<file path="config.mk">
export PLATFORM = ihp-sg13g2
export DESIGN_NAME = gray_link_sched_flat
export DESIGN_NICKNAME = d
export VERILOG_FILES = /design/src/rtl/gray_link_pkg.sv /design/src/rtl/gray_link_sched_if.sv /design/src/rtl/gray_link_arb.sv /design/src/rtl/gray_link_sched.sv /design/src/flat_wrapper.sv
export SDC_FILE = /design/constraint.sdc
export NUM_CORES = 1
export LEC_CHECK = 0
export ABC_AREA = 1
export BUFFER_PORTS_ARGS = -buffer_cell sg13g2_buf_2
export CAP_MARGIN = 0
export CORE_AREA = 24 24 87 90
export CTS_CLUSTER_SIZE = 4
export DETAILED_ROUTE_END_ITERATION = 12
export DIE_AREA = 0 0 111 114
export GPL_TIMING_DRIVEN = 0
export PLACE_DENSITY = 0.66
export SYNTH_ARGS = -nofsm -noshare
export SYNTH_HDL_FRONTEND = slang
export SYNTH_HIERARCHICAL = 1
export SYNTH_SLANG_ARGS = --single-unit
</file>
<file path="constraint.sdc">
create_clock -name clk -period 1.5 [get_ports clk]
set_clock_uncertainty 0.15 [all_clocks]
set_input_delay 0.45 -clock clk [delete_from_list [all_inputs] [get_ports clk]]
set_output_delay 0.45 -clock clk [all_outputs]
set_load 0.1 [all_outputs]
</file>
<file path="src/rtl/gray_link_pkg.sv">
// Shared types and default parameters for the Gray-to-binary link scheduler.
package gray_link_pkg;

    localparam int WIDTH_DEF   = 5;
    localparam int CAP_LAT_DEF = 6;

    typedef logic req_id_t;

    typedef struct packed {
        logic    valid;
        req_id_t id;
    } inflight_t;

endpackage

</file>
<file path="src/rtl/gray_link_sched_if.sv">
// Handshake/datapath bundle between the requesters, the serial link and the scheduler.
// The scheduler uses the slave modport; the surrounding environment uses master.
interface gray_link_sched_if #(
    parameter int WIDTH = gray_link_pkg::WIDTH_DEF
);
    logic             req0_valid;
    logic [WIDTH-1:0] req0_data;
    logic             req0_ready;
    logic             req1_valid;
    logic [WIDTH-1:0] req1_data;
    logic             req1_ready;
    logic             dp_shift;
    logic [WIDTH-1:0] dp_word;
    logic [WIDTH-1:0] dp_par_out;
    logic             res_valid;
    logic [WIDTH-1:0] res_data;
    logic             res_id;
    logic             busy;

    modport slave (
        input  req0_valid, req0_data, req1_valid, req1_data, dp_par_out,
        output req0_ready, req1_ready, dp_shift, dp_word,
               res_valid, res_data, res_id, busy
    );

    modport master (
        output req0_valid, req0_data, req1_valid, req1_data, dp_par_out,
        input  req0_ready, req1_ready, dp_shift, dp_word,
               res_valid, res_data, res_id, busy
    );
endinterface

</file>
<file path="src/rtl/gray_link_arb.sv">
// Two-way arbiter for the link scheduler.
// GRAY_LINK_RR_EN defined: round-robin on ties via pointer r_rr.
// GRAY_LINK_RR_EN undefined: fixed priority, requester 0 wins ties, no pointer state.
module gray_link_arb
    import gray_link_pkg::*;
(
`ifdef GRAY_LINK_RR_EN
    input  logic    clk,
    input  logic    rst_n,
`endif
    input  logic    i_en,
    input  logic    i_v0,
    input  logic    i_v1,
    output logic    o_gnt0,
    output logic    o_gnt1,
    output req_id_t o_id
);

`ifdef GRAY_LINK_RR_EN
    logic r_rr;

    // Grant decode: on a tie the pointer names the winner
    always_comb begin
        o_gnt0 = i_en & i_v0 & (~i_v1 | ~r_rr);
        o_gnt1 = i_en & i_v1 & (~i_v0 |  r_rr);
        o_id   = o_gnt1;
    end

    // After any grant, point at the requester that did not win
    always_ff @(posedge clk or negedge rst_n) begin
        if (!rst_n) begin
            r_rr <= 1'b0;
        end else if (o_gnt0 | o_gnt1) begin
            r_rr <= o_gnt0;
        end
    end
`else
    // Grant decode: requester 0 always wins a tie
    always_comb begin
        o_gnt0 = i_en & i_v0;
        o_gnt1 = i_en & i_v1 & ~i_v0;
        o_id   = o_gnt1;
    end
`endif

endmodule

</file>
<file path="src/rtl/gray_link_sched.sv">
// Scheduler for the serial Gray-to-binary link: frame-aligned PISO loads,
// two-requester arbitration and fixed-latency result capture tagged by requester.
// Optional feature macro: GRAY_LINK_RR_EN (round-robin arbitration, see gray_link_arb).
module gray_link_sched
    import gray_link_pkg::*;
#(
    parameter int WIDTH   = WIDTH_DEF,
    parameter int CAP_LAT = CAP_LAT_DEF
) (
    input  logic               clk,
    input  logic               rst_n,
    gray_link_sched_if.slave   lnk
);

    localparam int PH_W = (WIDTH > 1) ? $clog2(WIDTH) : 1;

    logic [PH_W-1:0]  r_ph;
    logic             r_warm;
    inflight_t        r_dly [CAP_LAT];
    logic             r_res_valid;
    logic [WIDTH-1:0] r_res_data;
    req_id_t          r_res_id;

    logic             w_en;
    logic             w_gnt0;
    logic             w_gnt1;
    logic             w_grant;
    req_id_t          w_id;
    inflight_t        w_push;
    inflight_t        w_exit;
    logic             w_busy;

    // Frame phase counter; the first frame after reset is a warm-up with no grants
    always_ff @(posedge clk or negedge rst_n) begin
        if (!rst_n) begin
            r_ph   <= '0;
            r_warm <= 1'b1;
        end else if (r_ph == PH_W'(WIDTH - 1)) begin
            r_ph   <= '0;
            r_warm <= 1'b0;
        end else begin
            r_ph   <= r_ph + PH_W'(1);
        end
    end

    assign w_en = (r_ph == '0) && !r_warm;

    gray_link_arb u_arb (
`ifdef GRAY_LINK_RR_EN
        .clk    (clk),
        .rst_n  (rst_n),
`endif
        .i_en   (w_en),
        .i_v0   (lnk.req0_valid),
        .i_v1   (lnk.req1_valid),
        .o_gnt0 (w_gnt0),
        .o_gnt1 (w_gnt1),
        .o_id   (w_id)
    );

    assign w_grant        = w_gnt0 | w_gnt1;
    assign lnk.req0_ready = w_gnt0;
    assign lnk.req1_ready = w_gnt1;
    assign lnk.dp_shift   = ~w_grant;
    assign lnk.dp_word    = w_gnt0 ? lnk.req0_data :
                            w_gnt1 ? lnk.req1_data : '0;

    assign w_push.valid = w_grant;
    assign w_push.id    = w_id;
    assign w_exit       = r_dly[CAP_LAT-1];

    // In-flight delay line: the load edge pushes {1,id}, every other edge pushes a bubble
    always_ff @(posedge clk or negedge rst_n) begin
        if (!rst_n) begin
            for (int i = 0; i < CAP_LAT; i++) begin
                r_dly[i] <= '0;
            end
        end else begin
            r_dly[0] <= w_push;
            for (int i = 1; i < CAP_LAT; i++) begin
                r_dly[i] <= r_dly[i-1];
            end
        end
    end

    // Capture the link output as the owning entry leaves the delay line
    always_ff @(posedge clk or negedge rst_n) begin
        if (!rst_n) begin
            r_res_valid <= 1'b0;
            r_res_data  <= '0;
            r_res_id    <= 1'b0;
        end else begin
            r_res_valid <= w_exit.valid;
            if (w_exit.valid) begin
                r_res_data <= lnk.dp_par_out;
                r_res_id   <= w_exit.id;
            end
        end
    end

    // Busy while any delay-line slot holds a word
    always_comb begin
        w_busy = 1'b0;
        for (int i = 0; i < CAP_LAT; i++) begin
            w_busy = w_busy | r_dly[i].valid;
        end
    end

    assign lnk.res_valid = r_res_valid;
    assign lnk.res_data  = r_res_data;
    assign lnk.res_id    = r_res_id;
    assign lnk.busy      = w_busy;

endmodule

</file>
<file path="src/flat_wrapper.sv">
// flat-port wrapper written by rule: the top's interface ports become plain ports
module gray_link_sched_flat import gray_link_pkg::*;
#(
    parameter int WIDTH   = WIDTH_DEF,
    parameter int CAP_LAT = CAP_LAT_DEF
)
  (clk, rst_n, lnk_req0_valid, lnk_req0_data, lnk_req1_valid, lnk_req1_data, lnk_dp_par_out, lnk_req0_ready, lnk_req1_ready, lnk_dp_shift, lnk_dp_word, lnk_res_valid, lnk_res_data, lnk_res_id, lnk_busy);
  gray_link_sched_if #(.WIDTH(WIDTH)) lnk_i ();
  input  logic clk;
  input  logic rst_n;
  input wire logic [$bits(lnk_i.req0_valid)-1:0] lnk_req0_valid;
  input wire logic [$bits(lnk_i.req0_data)-1:0] lnk_req0_data;
  input wire logic [$bits(lnk_i.req1_valid)-1:0] lnk_req1_valid;
  input wire logic [$bits(lnk_i.req1_data)-1:0] lnk_req1_data;
  input wire logic [$bits(lnk_i.dp_par_out)-1:0] lnk_dp_par_out;
  output wire logic [$bits(lnk_i.req0_ready)-1:0] lnk_req0_ready;
  output wire logic [$bits(lnk_i.req1_ready)-1:0] lnk_req1_ready;
  output wire logic [$bits(lnk_i.dp_shift)-1:0] lnk_dp_shift;
  output wire logic [$bits(lnk_i.dp_word)-1:0] lnk_dp_word;
  output wire logic [$bits(lnk_i.res_valid)-1:0] lnk_res_valid;
  output wire logic [$bits(lnk_i.res_data)-1:0] lnk_res_data;
  output wire logic [$bits(lnk_i.res_id)-1:0] lnk_res_id;
  output wire logic [$bits(lnk_i.busy)-1:0] lnk_busy;
  assign lnk_i.req0_valid = lnk_req0_valid;
  assign lnk_i.req0_data = lnk_req0_data;
  assign lnk_i.req1_valid = lnk_req1_valid;
  assign lnk_i.req1_data = lnk_req1_data;
  assign lnk_i.dp_par_out = lnk_dp_par_out;
  assign lnk_req0_ready = lnk_i.req0_ready;
  assign lnk_req1_ready = lnk_i.req1_ready;
  assign lnk_dp_shift = lnk_i.dp_shift;
  assign lnk_dp_word = lnk_i.dp_word;
  assign lnk_res_valid = lnk_i.res_valid;
  assign lnk_res_data = lnk_i.res_data;
  assign lnk_res_id = lnk_i.res_id;
  assign lnk_busy = lnk_i.busy;
  gray_link_sched #(.WIDTH(WIDTH), .CAP_LAT(CAP_LAT)) u_core (.clk(clk), .rst_n(rst_n), .lnk(lnk_i));
endmodule
</file>
After elaboration in Yosys (flattened, before gate mapping)
Cells that the tools add are included.
Widths: inputs -> output; s select.
{ "classes": {"n_addsub": 1, "eq_ne": 1, "muxes": 3, "bitwise_logic": 11, "reduce_logical": 3} }
{ "op_table": {"columns": ["cell", "n"], "rows": [
  ["$mux 5", 2],
  ["$or 1x1->1", 6],
  ["$add 3x1->3 const B", 1],
  ["$and 1x1->1", 3],
  ["$eq 3x3->1 const B", 1],
  ["$logic_not 3->1", 1],
  ["$mux 3", 1],
  ["$not 1->1", 2],
  ["$logic_and 1x1->1", 1],
  ["$logic_not 1->1", 1]
]} }
{ "word_totals": {"register_bits": 23, "out_inout_bits": 16, "elab_cells": 36} }

Logic depth before layout (Yosys ltp)
Gate-level depths: netlist of the first run.
{ "logic_depth": {"ltp_word": 6, "depth_mapped": 8, "mapped_depth_nobuf": 8} }

By module
Netlist of the first run, hierarchy kept.
{ "by_module_without_submodules": {"columns": ["mod", "n_inst", "cells_per_inst", "area_per_inst_um2", "seq_area_each_um2"], "rows": [
  ["gray_link_sched", 1, 65, 1531.4, 1126.7],
  ["gray_link_arb", 1, 6, 47.2, 0.0]
]} }

Worst setup path after synthesis of the first run
OpenSTA, ideal clock, no wires.
{ "synth_timing": {"kind": "input to output", "start": "input lnk_req0_valid", "end": "output lnk_dp_word[0]", "t_arrival_ps": 1787, "required_ps": 900, "path_slack_ps": -887, "stages": 4, "cell_sequence": "nand2_1 > inv_1 > inv_2 > o21ai_1"} }
{ "synth_between": {"elab_cells_between_ends": 5, "cone_classes": "mux (2); bitwise (3)"} }
{ "synth_lines": {"columns": ["element", "line_no", "text"], "rows": [
  ["start, declared", "flat_wrapper.sv:11", "input wire logic [$bits(lnk_i.req0_valid)-1:0] lnk_req0_valid;"],
  ["$and 1x1->1", "gray_link_arb.sv:40", "o_gnt0 = i_en & i_v0;"],
  ["net lnk_req0_ready", "flat_wrapper.sv:16", "output wire logic [$bits(lnk_i.req0_ready)-1:0] lnk_req0_ready;"],
  ["$mux 5", "gray_link_sched.sv:65", "assign lnk.dp_word = w_gnt0 ? lnk.req0_data :"],
  ["end, declared", "flat_wrapper.sv:19", "output wire logic [$bits(lnk_i.dp_word)-1:0] lnk_dp_word;"]
]} }
The timed path passes the listed nets, and every way through them passes these cells.

Worst setup path after layout of the first run
{ "layout_timing": {"start": "register u_core.r_ph[1]", "end": "output lnk_dp_word[3]"} }
{ "layout_between": {"elab_chain_len": 6, "elab_cells_between_ends": 7, "cone_classes": "mux (2); bitwise (3); reduce/logical (2)"} }
{ "layout_lines": {"columns": ["element", "line_no", "text"], "rows": [
  ["start, declared", "gray_link_sched.sv:17", "logic [PH_W-1:0] r_ph;"],
  ["start signal, assigned", "gray_link_sched.sv:42", "r_ph <= r_ph + PH_W'(1);"],
  ["$logic_not 3->1 *", "gray_link_sched.sv:46", "assign w_en = (r_ph == '0) && !r_warm;"],
  ["$logic_and 1x1->1 *", "gray_link_sched.sv:46", null],
  ["net u_core.w_en", "gray_link_sched.sv:24", "logic w_en;"],
  ["$and 1x1->1 (2 in a row)", "gray_link_arb.sv:41", "o_gnt1 = i_en & i_v1 & ~i_v0;"],
  ["$mux 5", "gray_link_sched.sv:66", "w_gnt1 ? lnk.req1_data : '0;"],
  ["$mux 5 *", "gray_link_sched.sv:65", null]
]} }
The timed path passes the listed nets; every way through them passes the cells marked *.

==> results of run 1 <==
[metal layers]
layer | global-route usage, % | vias up
Metal4 | 0 | 0
Metal1 | - | 358
Metal5 | 0 | -
Metal3 | 6.76 | 2
Metal2 | 8.52 | 300
[registers in the layout, summed over array words and instances, names as in the netlist]
name / flops
u_core/r_dly: 12
u_core/lnk.res_id: 1
u_core/lnk.res_valid: 1
u_core/r_ph: 3
u_core/r_warm: 1
u_core/lnk.res_data: 5
[kinds of logic (layout without fill, tap and decap cells)]
logic type	Yosys count	in the layout	share of synthesized area [%]
flip-flops	23	23	71.4
AND/OR/NAND/NOR	20	20	10.9
buffers and inverters	15	71	6.78
AO/OA/AOI/OAI	7	7	4.02
multiplexers	6	6	6.90
[per-stage QoR]
step | instance area, µm² | setup slack [ns] | instances | hold slack, ns
2_1_floorplan | 1620 | -0.549 | 71 | 0.0336
3_3_place_gp | 1930 | -0.205 | 105 | 0.0353
3_5_place_dp | 1960 | -0.321 | 109 | 0.0342
4_1_cts | 2200 | -0.272 | 122 | 0.0515
5_1_grt | 2330 | -0.368 | 127 | 0.0593
6_report | 2330 | -0.254 | 127 | 0.0502
[area by class of cell]
cell class              count  share of cell area [%]
flip-flops and latches     23                    48.4
repair buffers             50                    27.8
multi-input cells          33                    15.7
inverters                  13                    4.51
clock buffers               5                    1.94
plain buffers               2                    1.32
clock inverters             1                   0.233
[how the worst max path moves through the flow]
stage	from	to	slack [ns]	depth (start not counted)
detailed placement	lnk_req0_valid	lnk_dp_word[0]	-0.32	8
floorplan	lnk_req0_valid	lnk_dp_word[0]	-0.55	4
global placement	lnk_req0_valid	lnk_dp_word[0]	-0.20	6
finish	u_core/r_ph[1]$_DFF_PN0_	lnk_dp_word[3]	-0.25	9
global route	u_core/r_ph[1]$_DFF_PN0_	lnk_dp_word[3]	-0.37	9
CTS	u_core/r_ph[1]$_DFF_PN0_	lnk_dp_word[0]	-0.27	8
[power by group]
part	internal [W]	switching [W]
Clock	0.0000686	0.000119
Combinational	0.0000313	0.0000808
Sequential	0.000833	0.00000473
Total	0.000933	0.000204
[synth_stat cells (3+ instances only)]
library cell,number
nand3_1,8
inv_1,10
dfrbpq_1,23
nor2_1,4
inv_2,3
nand2_1,4
o21ai_1,6
mux2_1,6
[repair_timing]
action | CTS | global route
pin swaps | 8 | 7
resized for setup | 23 | 7
endpoints found under the setup margin | 8 | 8
setup buffers | 7 | 5
==> impl_metrics.toml, run 1 <==
[timing]
tightest_slew_ns = 0.229
drv_slew = 0
period_needed_ns = 1.75
fin_crit_sh_pct = 117
drv_fanout = 0
hold_viol = 0
setup_viol = 8
rsz0062_at_grt = "yes"
setup_tns_ns = -1.42
setup_ws_ns = -0.254
clock.fmax_ghz = 0.570
slew_headroom_pct = 90.9

[synthesis]
ys_seq_elements = 23
syn_inst = 71
syn_avg_cell_area_um2 = 22.2
synth_nets = 90
ys_types = 15
synth-main-ff-cell = "dfrbpq_1"
synth.top_cell.area_share_pct = 71.4
seq_area_frac_synth_pct = 71.4
syn_area_mm2 = 0.00158
synth.area.top_cells = "dfrbpq_1 71%, mux2_1 6.9%, nand3_1 4.6%"
yosysTopAreaCell = "dfrbpq_1"
yosysWarnings = 5

[layout]
fill_cells = 194
layout_common_cells = "33 x buf_2, 21 x dfrbpq_1, 12 x buf_1"
drive_above_1_share_pct = 46.5
syn_to_final_growth_pct = 47.8
layout_commonest_cell = "buf_2"
antennaDiodeCount = 0
multiInputGateArea_um2 = 367
regArea_mm2 = 0.00113
nNetsFinal = 147
final_util_pct = 61.4

[die]
io_pins = 35
die_area_mm2 = 0.0127
start_util_pct = 41.5
rows = 16
tap_cells = 0
core_mm2 = 0.00380
chipHeight_um = 114
die_w_um = 111

[detailed_routing]
wl_metal2_um = 1530
top_layer_used = "Metal4"
totalWireLength_um = 3190
vias = 660
wl_per_cell_um = 25.1
dr.pass1.iters = 4
metal4WireLength_um = 5
drtIter0Drc = 60
drtAntennaViolNets = 0
vias_per_cell = 5.20
metal3_length_um = 1660
drc = 0

[setup_path]
critPathMaxStageDelay_ns = 0.21
worstPathCellList = "inv_2 > nand2_2 > nor3_2 > nand2_2 > nor2b_2 > buf_2 > nand3_1 > o21ai_1 > buf_8"
worst_ep_arrival_time_ns = 1.15
cp_num_buf_inv = 3
critPathLaunchType = "flip-flop"
reg2reg_slack_ns = 0.30
timing.rr.end = "u_core/r_dly[10]$_DFF_PN0_"
cp_slowest_cell = "dfrbpq_2"
crit_family = "simple AND/OR/NAND/NOR gates"
crit_type = "reg2out"
worst-r2r-cell-count = 10
cp.required_ns = 0.90
critPathCaptureType = "primary output"
crit_top_cell = "nand2_2"
crit_fanout = 4
worstReg2RegStart = "u_core/r_ph[1]$_DFF_PN0_"

[grt]
grt_max_degree = 9
grt_pass1_vias = 716
gr-total-overflow = 0
grt_pass1_wl_um = 4910
grt.total_usage_pct = 3.77
antenna_found_initial = 0

[placement]
globalplace.congestion = 0.597
numPortBuffers = 34
dpl.hpwl_um = 2350

[run]
cap_violations = 0

[clocking]
cts.htree.levels = 2
cts_tree = "done"
clock-sinks = 23
cts_root_buffer = "buf_2"
clock_path_buffers = 2
clk_latency_ns = 0.19
cts_buffers = 5
clk_pin_slew_ns = 0.07
cts_hold_repair.buffers = 0

[worst_hold_path]
min_from = "u_core/r_dly[8]$_DFF_PN0_"
hold_end = "u_core/r_dly[6]$_DFF_PN0_"
hold_depth = 0
min-delay-path-class = "reg2reg"

[outcome]
violations = "setup timing"
status = "finished, violations left"

[pwr]
power_w = 0.00114
p_leak_nw = 113
ir_drop_mv = 2.17
power_density_mw_per_mm2 = 487
Note: power is estimated with default switching activity, not from simulation.
==> run 2: changes to the inputs <==
--- a/config.mk
+++ b/config.mk
@@ -5,14 +5,13 @@
 export SDC_FILE = /design/constraint.sdc
 export NUM_CORES = 1
 export LEC_CHECK = 0
-export ABC_AREA = 1
 export BUFFER_PORTS_ARGS = -buffer_cell sg13g2_buf_2
 export CAP_MARGIN = 0
 export CORE_AREA = 24 24 87 90
+export CTS_BUF_LIST = sg13g2_buf_8
 export CTS_CLUSTER_SIZE = 4
 export DETAILED_ROUTE_END_ITERATION = 12
 export DIE_AREA = 0 0 111 114
-export GPL_TIMING_DRIVEN = 0
 export PLACE_DENSITY = 0.66
 export SYNTH_ARGS = -nofsm -noshare
 export SYNTH_HDL_FRONTEND = slang
==> impl_metrics.toml, run 2 <==
[outcome]
status = "finished, violations left"
violations = "setup timing"

[pwr]
ir_drop_mv = 5.72
p_leak_nw = 111
p_int_w = 0.00112
power_w = 0.00135
swShare_pct = 16.7
pwr-share-comb_pct = 8.3
power_density_mw_per_mm2 = 548
p_clk_share_pct = 28.8
power_frac_seq_pct = 62.9
power_switching_w = 0.000225

[run]
cap_violations = 0

[placement]
dpl.hpwl_um = 2540
placed_area_mm2 = 0.00229
numPortBuffers = 34
globalplace.congestion = 0.577

[detailed_routing]
drtAntennaViolNets = 0
metal4WireLength_um = 14
totalWireLength_um = 2980
dr.pass1.iters = 4
drc = 0
vias = 626
drtIter0Drc = 36
metal3_length_um = 1690
wl_per_cell_um = 24.8
vias_per_cell = 5.22
wl_metal2_um = 1280

[setup_path]
reg2reg_slack_ns = 0.39
crit_type = "in2out"
worst-r2r-cell-count = 6
critPathLaunchType = "primary input"
crit_fanout = 5
crit_cells = 6
critPathMaxStageDelay_ns = 0.14
cp_slowest_cell = "nand2b_2"
worst_ep_arrival_time_ns = 1.10
crit_family = "buffers and inverters"
worstSetupEndpoint = "lnk_dp_word[4]"
cp.required_ns = 0.90
crit_top_cell = "buf_2"
critPathCaptureType = "primary output"
timing.rr.end = "u_core/r_dly[11]$_DFF_PN0_"
worstReg2RegStart = "u_core/r_ph[0]$_DFF_PN0_"
cp_num_buf_inv = 3
worstPathCellList = "buf_2 > and2_2 > nand2b_2 > o21ai_1 > buf_2 > buf_16"
crit_start = "lnk_req0_valid"

[synthesis]
synth.top_cell.area_share_pct = 72.1
syn_area_mm2 = 0.00156
ys_types = 20
synth-main-ff-cell = "dfrbpq_1"
yosysWarnings = 5
seq_area_frac_synth_pct = 72.1
yosysTopAreaCell = "dfrbpq_1"
synth.area.top_cells = "dfrbpq_1 72%, mux2_1 7.0%, o21ai_1 3.5%"
synth_nets = 83
syn_avg_cell_area_um2 = 24.4
ys_seq_elements = 23
synthTopCellsByCount = "23 x dfrbpq_1, 7 x inv_1, 6 x mux2_1, 6 x nand2_1, 6 x o21ai_1"
syn_inst = 64
synth_most_common_cell = "dfrbpq_1"

[layout]
regMostFlops = "u_core/r_dly"
syn_to_final_growth_pct = 57.1
final_util_pct = 64.6
layout_common_cells = "34 x buf_2, 21 x dfrbpq_1, 9 x buf_1"
layout_commonest_cell = "buf_2"
regArea_mm2 = 0.00113
fill_cells = 175
antennaDiodeCount = 0
stdcell_area_mm2 = 0.00245
multiInputGateArea_um2 = 372
nNetsFinal = 140
drive_above_1_share_pct = 48.3
largest_reg_flops = 12

[die]
start_util_pct = 41.1
core_mm2 = 0.00380
tap_cells = 0
die_area_mm2 = 0.0127
chipHeight_um = 114
die_w_um = 111
rows = 16
io_pins = 35

[timing]
rsz0062_at_grt = "yes"
clock.fmax_ghz = 0.587
setup_ws_ns = -0.204
period_needed_ns = 1.70
hold_viol = 0
drv_fanout = 0
hold-worst-slack_ns = 0.0416
fin_crit_sh_pct = 114
drv_slew = 0
tightest_slew_ns = 0.221
slew_headroom_pct = 91.2
setup_viol = 7

[grt]
grt_pass1_vias = 733
grt.total_usage_pct = 3.64
grt_max_degree = 9
grt_pass1_wl_um = 4790
gr-total-overflow = 0
antenna_found_initial = 0

[clocking]
clk_pin_slew_ns = 0.03
cts_root_buffer = "buf_8"
cts_tree = "done"
cts_hold_repair.buffers = 0
cts_buffers = 5
cts.htree.levels = 2
clock-sinks = 23
clock_path_buffers = 2
clk_latency_ns = 0.14

[worst_hold_path]
min-delay-path-class = "reg2reg"
-- run 2: power groups by stage --
stage               combinational [W]  sequential [W]  clock (W)
floorplan                   0.0000172        0.000905          0
global placement             0.000111        0.000851          0
detailed placement           0.000113        0.000852          0
CTS                          0.000113        0.000845   0.000395
global route                 0.000118        0.000848   0.000417
finish                       0.000111        0.000847   0.000387
-- run 2: metrics by stage --
stage | instances | TNS [ns] | worst slack [ns]
5_1_grt | 120 | -1.73 | -0.283
2_1_floorplan | 64 | -3.90 | -0.761
4_1_cts | 119 | -1.29 | -0.223
3_3_place_gp | 113 | -1.18 | -0.200
6_report | 120 | -1.21 | -0.204
3_5_place_dp | 113 | -1.25 | -0.211
-- run 2: area by class of cell --
class	count	share of cell area [%]
Multi-Input combinational cell	31	15.2
Clock inverter	1	0.222
Clock buffer	5	4.80
Sequential cell	23	46.0
Inverter	8	2.81
Timing Repair Buffer	52	31.0
-- run 2: worst reg2reg max path: cells and delay by family, from the launching register on --
family | cells | stage delay [ns]
buffers and inverters | 3 | 0.27
DFF | 1 | 0.19
and+or+nand+nor | 3 | 0.37
-- run 2: worst min-delay path by stage --
stage                                     startpoint                         to  cells past startpoint
after floorplan            u_core/r_dly[2]$_DFF_PN0_  u_core/r_dly[0]$_DFF_PN0_                      0
after global placement     u_core/r_dly[2]$_DFF_PN0_  u_core/r_dly[0]$_DFF_PN0_                      0
after detailed placement  u_core/r_dly[10]$_DFF_PN0_  u_core/r_dly[8]$_DFF_PN0_                      0
after CTS                 u_core/r_dly[10]$_DFF_PN0_  u_core/r_dly[8]$_DFF_PN0_                      0
after global routing      u_core/r_dly[10]$_DFF_PN0_  u_core/r_dly[8]$_DFF_PN0_                      0
final                     u_core/r_dly[10]$_DFF_PN0_  u_core/r_dly[8]$_DFF_PN0_                      0
-- run 2: timing repair --
item / CTS / global route
setup endpoints to repair: 8 / 8
gates resized for setup: 3 / 3
gates cloned: 0 / 0
pin swaps: 3 / 2
setup buffers: 0 / 1
-- run 2: cells by family after synthesis --
logic type | count (synthesis) | share of synthesized area, %
buf+inv | 10 | 4.88
simple gates | 15 | 9.52
flops | 23 | 72.1
xor+xnor | 2 | 1.86
mux | 6 | 6.97
compound gates | 8 | 4.65
-- run 2: per-layer routing --
layer,vias up,part of all wire (%),track usage [%]
Metal4,0,0.47,0
Metal3,5,57,7.19
Metal1,341,-,-
Metal2,280,43,7.33
Metal5,-,0,0
